$ cat src/rtl/arm_multicycle_ctrl.sv
// Multicycle ARM control FSM: sequences fetch/decode/execute/memory/writeback, owns NZCV, evaluates cond codes.
// Latency 2..5+MEM_WAIT cycles per instruction, no backpressure; defining BL_LINK_EN adds a LINK cycle for BL.
module arm_multicycle_ctrl #(
  parameter int unsigned MEM_WAIT   = 0,
  parameter logic [3:0]  FLAG_RESET = 4'b0000
) (
  input  logic       clk,
  input  logic       reset,
  input  logic [3:0] cond,
  input  logic [1:0] op,
  input  logic [5:0] funct,
  input  logic [3:0] rd,
  input  logic [3:0] alu_flags,
  output logic       ir_write,
  output logic       pc_write,
  output logic       adr_src,
  output logic       mem_write,
  output logic       reg_write,
  output logic [1:0] alu_src_a,
  output logic [1:0] alu_src_b,
  output logic [1:0] result_src,
  output logic [2:0] alu_control,
  output logic [1:0] imm_src,
  output logic [1:0] reg_src,
  output logic [3:0] flags,
  output logic       instr_done,
  output logic       illegal
);

  localparam logic [2:0] ALU_ADD   = 3'b000;
  localparam logic [2:0] ALU_SUB   = 3'b001;
  localparam logic [2:0] ALU_AND   = 3'b010;
  localparam logic [2:0] ALU_ORR   = 3'b011;
  localparam logic [2:0] ALU_PASSB = 3'b100;

  localparam logic [3:0] CMD_AND = 4'b0000;
  localparam logic [3:0] CMD_SUB = 4'b0010;
  localparam logic [3:0] CMD_ADD = 4'b0100;
  localparam logic [3:0] CMD_CMP = 4'b1010;
  localparam logic [3:0] CMD_ORR = 4'b1100;
  localparam logic [3:0] CMD_MOV = 4'b1101;

  localparam logic [3:0] WAIT_LAST = 4'(MEM_WAIT);

  typedef enum logic [3:0] {
    S_FETCH,
    S_DECODE,
    S_EXECR,
    S_EXECI,
    S_ALUWB,
    S_MEMADR,
    S_MEMREAD,
    S_MEMWRITE,
    S_MEMWB,
    S_BRANCH,
    S_LINK
  } state_t;

  state_t     state, state_next;
  logic [3:0] wait_cnt;
  logic       wait_last;
  logic [3:0] cmd;
  logic       cmd_ok, arith, is_cmp;
  logic [2:0] dp_alu;
  logic       cond_pass;
  logic       flag_we_all, flag_we_nz;

  assign cmd       = funct[4:1];
  assign is_cmp    = (cmd == CMD_CMP);
  assign wait_last = (wait_cnt == WAIT_LAST);

  // Data-processing command decode; arith selects a full NZCV update.
  always_comb begin
    cmd_ok = 1'b1;
    arith  = 1'b0;
    dp_alu = ALU_ADD;
    case (cmd)
      CMD_ADD: begin dp_alu = ALU_ADD;   arith = 1'b1; end
      CMD_SUB: begin dp_alu = ALU_SUB;   arith = 1'b1; end
      CMD_CMP: begin dp_alu = ALU_SUB;   arith = 1'b1; end
      CMD_AND: dp_alu = ALU_AND;
      CMD_ORR: dp_alu = ALU_ORR;
      CMD_MOV: dp_alu = ALU_PASSB;
      default: cmd_ok = 1'b0;
    endcase
  end

  // Condition check against the stored flags {N,Z,C,V}; 1111 never passes.
  always_comb begin
    cond_pass = 1'b0;
    case (cond)
      4'b0000: cond_pass = flags[2];
      4'b0001: cond_pass = !flags[2];
      4'b0010: cond_pass = flags[1];
      4'b0011: cond_pass = !flags[1];
      4'b0100: cond_pass = flags[3];
      4'b0101: cond_pass = !flags[3];
      4'b0110: cond_pass = flags[0];
      4'b0111: cond_pass = !flags[0];
      4'b1000: cond_pass = flags[1] && !flags[2];
      4'b1001: cond_pass = !flags[1] || flags[2];
      4'b1010: cond_pass = (flags[3] == flags[0]);
      4'b1011: cond_pass = (flags[3] != flags[0]);
      4'b1100: cond_pass = !flags[2] && (flags[3] == flags[0]);
      4'b1101: cond_pass = flags[2] || (flags[3] != flags[0]);
      4'b1110: cond_pass = 1'b1;
      default: cond_pass = 1'b0;
    endcase
  end

  always_ff @(posedge clk) begin
    if (reset) begin
      state    <= S_FETCH;
      flags    <= FLAG_RESET;
      wait_cnt <= 4'd0;
    end else begin
      state <= state_next;
      if (flag_we_all)
        flags <= alu_flags;
      else if (flag_we_nz)
        flags[3:2] <= alu_flags[3:2];
      if (state == S_MEMADR)
        wait_cnt <= 4'd0;
      else if ((state == S_MEMREAD || state == S_MEMWRITE) && !wait_last)
        wait_cnt <= wait_cnt + 4'd1;
    end
  end

  always_comb begin
    state_next  = state;
    ir_write    = 1'b0;
    pc_write    = 1'b0;
    adr_src     = 1'b0;
    mem_write   = 1'b0;
    reg_write   = 1'b0;
    alu_src_a   = 2'b00;
    alu_src_b   = 2'b00;
    result_src  = 2'b00;
    alu_control = ALU_ADD;
    imm_src     = 2'b00;
    reg_src     = {(op == 2'b01) && !funct[0], (op == 2'b10)};
    instr_done  = 1'b0;
    illegal     = 1'b0;
    flag_we_all = 1'b0;
    flag_we_nz  = 1'b0;

    case (state)
      S_FETCH: begin
        ir_write   = 1'b1;
        pc_write   = 1'b1;
        alu_src_a  = 2'b01;
        alu_src_b  = 2'b10;
        result_src = 2'b10;
        state_next = S_DECODE;
      end
      S_DECODE: begin
        alu_src_a = 2'b01;
        alu_src_b = 2'b10;
        if (!cond_pass) begin
          instr_done = 1'b1;
          state_next = S_FETCH;
        end else begin
          case (op)
            2'b00: begin
              if (cmd_ok) begin
                state_next = funct[5] ? S_EXECI : S_EXECR;
              end else begin
                illegal    = 1'b1;
                instr_done = 1'b1;
                state_next = S_FETCH;
              end
            end
            2'b01: state_next = S_MEMADR;
            2'b10: begin
`ifdef BL_LINK_EN
              state_next = funct[4] ? S_LINK : S_BRANCH;
`else
              state_next = S_BRANCH;
`endif
            end
            default: begin
              illegal    = 1'b1;
              instr_done = 1'b1;
              state_next = S_FETCH;
            end
          endcase
        end
      end
      S_EXECR, S_EXECI: begin
        alu_src_b   = (state == S_EXECI) ? 2'b01 : 2'b00;
        alu_control = dp_alu;
        // CMP always sets flags even with S clear.
        if (funct[0] || is_cmp) begin
          flag_we_all = arith;
          flag_we_nz  = !arith;
        end
        if (is_cmp) begin
          instr_done = 1'b1;
          state_next = S_FETCH;
        end else begin
          state_next = S_ALUWB;
        end
      end
      S_ALUWB: begin
        reg_write  = 1'b1;
        pc_write   = (rd == 4'd15);
        instr_done = 1'b1;
        state_next = S_FETCH;
      end
      S_MEMADR: begin
        alu_src_b  = 2'b01;
        imm_src    = 2'b01;
        state_next = funct[0] ? S_MEMREAD : S_MEMWRITE;
      end
      S_MEMREAD: begin
        adr_src = 1'b1;
        if (wait_last)
          state_next = S_MEMWB;
      end
      S_MEMWRITE: begin
        adr_src = 1'b1;
        if (wait_last) begin
          mem_write  = 1'b1;
          instr_done = 1'b1;
          state_next = S_FETCH;
        end
      end
      S_MEMWB: begin
        result_src = 2'b01;
        reg_write  = 1'b1;
        pc_write   = (rd == 4'd15);
        instr_done = 1'b1;
        state_next = S_FETCH;
      end
      S_BRANCH: begin
        alu_src_a  = 2'b10;
        alu_src_b  = 2'b01;
        imm_src    = 2'b10;
        result_src = 2'b10;
        pc_write   = 1'b1;
        instr_done = 1'b1;
        state_next = S_FETCH;
      end
      S_LINK: begin
        alu_src_a   = 2'b10;
        alu_control = ALU_PASSB;
        reg_write   = 1'b1;
        reg_src     = 2'b10;
        state_next  = S_BRANCH;
      end
      default: state_next = S_FETCH;
    endcase

    // Synchronous reset aborts the current instruction without any write.
    if (reset) begin
      ir_write    = 1'b0;
      pc_write    = 1'b0;
      mem_write   = 1'b0;
      reg_write   = 1'b0;
      instr_done  = 1'b0;
      illegal     = 1'b0;
      flag_we_all = 1'b0;
      flag_we_nz  = 1'b0;
      state_next  = S_FETCH;
    end
  end

endmodule

$ cat config.mk
export PLATFORM = ihp-sg13g2
export DESIGN_NAME = arm_multicycle_ctrl
export DESIGN_NICKNAME = d
export VERILOG_FILES = /design/src/rtl/arm_multicycle_ctrl.sv
export SDC_FILE = /design/constraint.sdc
export NUM_CORES = 1
export LEC_CHECK = 0
export BUFFER_PORTS_ARGS = -buffer_cell sg13g2_buf_2
export CAP_MARGIN = 40
export CORE_AREA = 35 35 98 101
export DETAILED_ROUTE_END_ITERATION = 12
export DIE_AREA = 0 0 133 136
export HOLD_SLACK_MARGIN = 0.12
export PLACE_DENSITY = 0.89
export SYNTH_ARGS = -nofsm -noshare
export SYNTH_HDL_FRONTEND = slang
export SYNTH_SLANG_ARGS = --single-unit
$ cat constraint.sdc
create_clock -name clk -period 2.86 [get_ports clk]
set_input_delay 0.143 -clock clk [delete_from_list [all_inputs] [get_ports clk]]
set_output_delay 0.143 -clock clk [all_outputs]
set_load 0.005 [all_outputs]
==> qor.txt <==
Most common cell after layout, fill and taps aside - buf_2
Fin Setup TNS - 0 ns
Sequential share of the synthesized area - 0.280
Relative slew slack - 0.869
Buffer levels on the longest clock path - 2
Vertical die dimension - 136 um
Count of clock tree sinks - 12
Die X-Extent - 133 um
Layout net count - 245
Category of the critical setup timing path - reg -> out
Register-to-register path setup slack - 1.51 ns
Mean instance size in the synthesized netlist - 12.9 um^2
Source-to-sink clock delay at the later pin of the worst-skew pair - 0.17 ns
Family with the most delay on the worst path - simple AND/OR/NAND/NOR gates
Cell accounting for the most synthesized area - dfrbpq_1
Tightest Pin Transition - 0.328 ns
Most area-consuming cells after synthesis - dfrbpq_1 (28%), o21ai_1 (6.9%), nor2_1 (5.5%), a21oi_1 (5.2%), nand2_1 (4.8%)
Most frequent cells in the layout - buf_2 (48), nor2_1 (16), o21ai_1 (16), nand2_1 (14)
Run status - complete, no violations
#FFs+latches synth - 12
Total of cells resized after clock tree synthesis - 0
Peak supply drop - 1.08 mV
Worst clock skew - 0.00459 ns
Portion of total power attributed to the clock network - 0.148
Ordered list of cells on the worst path - buf_1 > buf_1 > nand3b_1 > nor4_1 > buf_2
Leakage power of the design - 89.2 nW
Critical path peak fanout - 8
Final GP Congestion - 0.557
Initial Util - 0.553
Placed wire-length estimate - 5160 um
Min Clock Period, post-route - 1.44 ns
Final clock period utilization by the worst path - 0.502
Total count of max-transition violations in the final report - 0
Htree depth - 1
Register clock-pin slew on the reported worst setup and hold paths - 0.07 ns
Core region area - 0.00380 mm^2
Global-route wire length before repair - 8820 um
TritonCTS clock tree - built
Number of hold buffers added after cts - 0
Share of total power consumed by net switching - 0.217
Number of buffers added by the clock tree synthesis step - 3
Internal power contribution - 0.000284 W
Clock root buffer master - buf_2
Initial antenna violation count - 0
Combined area of all synthesized cells - 0.00210 mm^2
Pin count of the biggest net entering global routing - 9
Sequential standard cell area - 588 um^2
Count of routing violations after the opening detailed-route iteration - 102
Fill cells - 201
Routed Antenna Nets - 0
RSZ-0062 raised after global routing - false
Post-synthesis to final-layout area growth - 22.7%
FMAX - 0.696 GHz
Number of buffer cells added on primary ports - 45
Hold_ws - 0.140 ns
Count of maximum capacitance violations - 0
Comb power frac - 0.209
Startpoint types - register
Synth Warn # - 1
Number of buffer and inverter stages on the critical path - 3
GRT Resource Usage Total - 0.0433
Number of diodes - 0
Final global-route overflow total - 0
Routed wire length per instance - 26.5 um
Largest incremental delay on the critical path - 0.25 ns
Multi-input combinational cell area - 0.00136 mm^2
Total DRC errors in the routed layout - 0
Yosys top cell area share - 0.280
Number of max-fanout violations in the final report - 0
Vias in the first global route - 1307
Number of tap cells inserted - 0
Most common cell on crit path - buf_1
Die area - 0.0181 mm^2
Gate count after technology mapping - 163
Endpoints failing setup - 0
Sort of element at the end of the critical path - primary output
Layout cell share with drive strength beyond 1 - 0.258
Share of power burned in registers - 0.642
Power density over cell area - 140 mW/mm^2
Number of unique standard cell types used by synthesis - 37
Required time at the worst-slack endpoint - 2.72 ns
Class of the tightest hold or removal check - in -> reg
# IOs - 46
# rows - 16
Vias per std cell - 6.04
Vias post-DR - 1334
P_sw - 0.0000787 W
Arrival @ worst endpoint - 1.29 ns
Drt first pass iters - 4
Hold violation count in the final report - 0
Cell with the largest stage delay on the worst path - nand3b_1
Number of buffers inserted by post-CTS setup repair - 0
Total routed wirelength - 5870 um
synth_stat cells, drive strengths merged:
| cell | count |
|---|---|
| nand2 | 15 |
| a21o | 3 |
| xor2 | 6 |
| nand3b | 3 |
| mux4 | 1 |
| nand3 | 8 |
| mux2 | 2 |
| o21ai | 16 |
| a21oi | 13 |
| and3 | 3 |
| nor2b | 8 |
| nor4 | 6 |
| tiehi | 1 |
| nor2 | 16 |
| a22oi | 2 |
| nand4 | 4 |
| and2 | 4 |
| inv | 10 |
| xnor2 | 1 |
| or4 | 3 |
| and4 | 2 |
| nor3 | 5 |
| or2 | 3 |
| nand2b | 7 |
| dfrbpq | 12 |
| buf | 7 |
| or3 | 1 |
| a221oi | 1 |
final timing paths:
kind	start	end	cells after the start
worst max-delay path	state[1]$_SDFFE_PP0P_	mem_write	5
worst min-delay path	alu_flags[2]	flags[2]$_SDFFE_PP0P_	3
worst max register to register	state[1]$_SDFFE_PP0P_	flags[0]$_SDFFE_PP0P_	7
worst min register to register	state[1]$_SDFFE_PP0P_	state[3]$_SDFFE_PP0P_	2
layer usage:
metal   wire length, um  global-route usage  up-vias
Metal2             3070               0.113      589
Metal1                -                   -      689
Metal5                0                   0        -
Metal3             2580              0.0657       56
Metal4              215                   0        0
power by group through the flow:
stage	clock network [W]	logic [W]	registers (W)
floorplan	0	0.0000464	0.000234
finish	0.0000537	0.0000759	0.000233
global placement	0	0.0000713	0.000237
detailed placement	0	0.0000753	0.000237
CTS	0.0000553	0.0000755	0.000233
global route	0.0000615	0.0000823	0.000233
area by class of cell:
class,count,share of cell area
Clock buffer,3,0.0105
Sequential cell,12,0.228
Inverter,10,0.0246
Timing Repair Buffer,51,0.175
Tie cell,12,0.0338
Multi-Input combinational cell,133,0.528
cell families (layout without fill, tap and decap cells):
logic type | after synthesis | count (layout) | share of synthesized area
and+or+nand+nor | 88 | 88 | 0.401
xor gates and xnor gates | 7 | 7 | 0.0483
buffers and inverters | 17 | 64 | 0.0690
muxes | 3 | 3 | 0.0354
DFF | 12 | 12 | 0.280
other | 1 | 12 | 0.00345
AOI/OAI and AO/OA | 35 | 35 | 0.163
registers in the layout, summed over array words and instances (netlist names):
register and count:
flags 4, state 4, wait_cnt 4
worst register-to-register path: stages, from the launching register on:
cell and delay [ns]:
dfrbpq_1 0.23, buf_1 0.13, buf_1 0.17, nor2b_2 0.16
nand2_2 0.13, nor4_2 0.23, nand2b_1 0.12, a21oi_1 0.07
metrics by stage:
step / util / cell area (um^2) / power, W / worst slack, ns / cells
3_3_place_gp: 0.671 / 2550 / 0.000308 / 1.64 / 218
6_report: 0.678 / 2580 / 0.000362 / 1.42 / 221
4_1_cts: 0.678 / 2580 / 0.000363 / 1.44 / 221
2_1_floorplan: - / 2180 / 0.000280 / 1.89 / 174
3_5_place_dp: 0.671 / 2550 / 0.000313 / 1.56 / 218
5_1_grt: 0.678 / 2580 / 0.000376 / 1.32 / 221
Power figures use the tool's default switching activity.
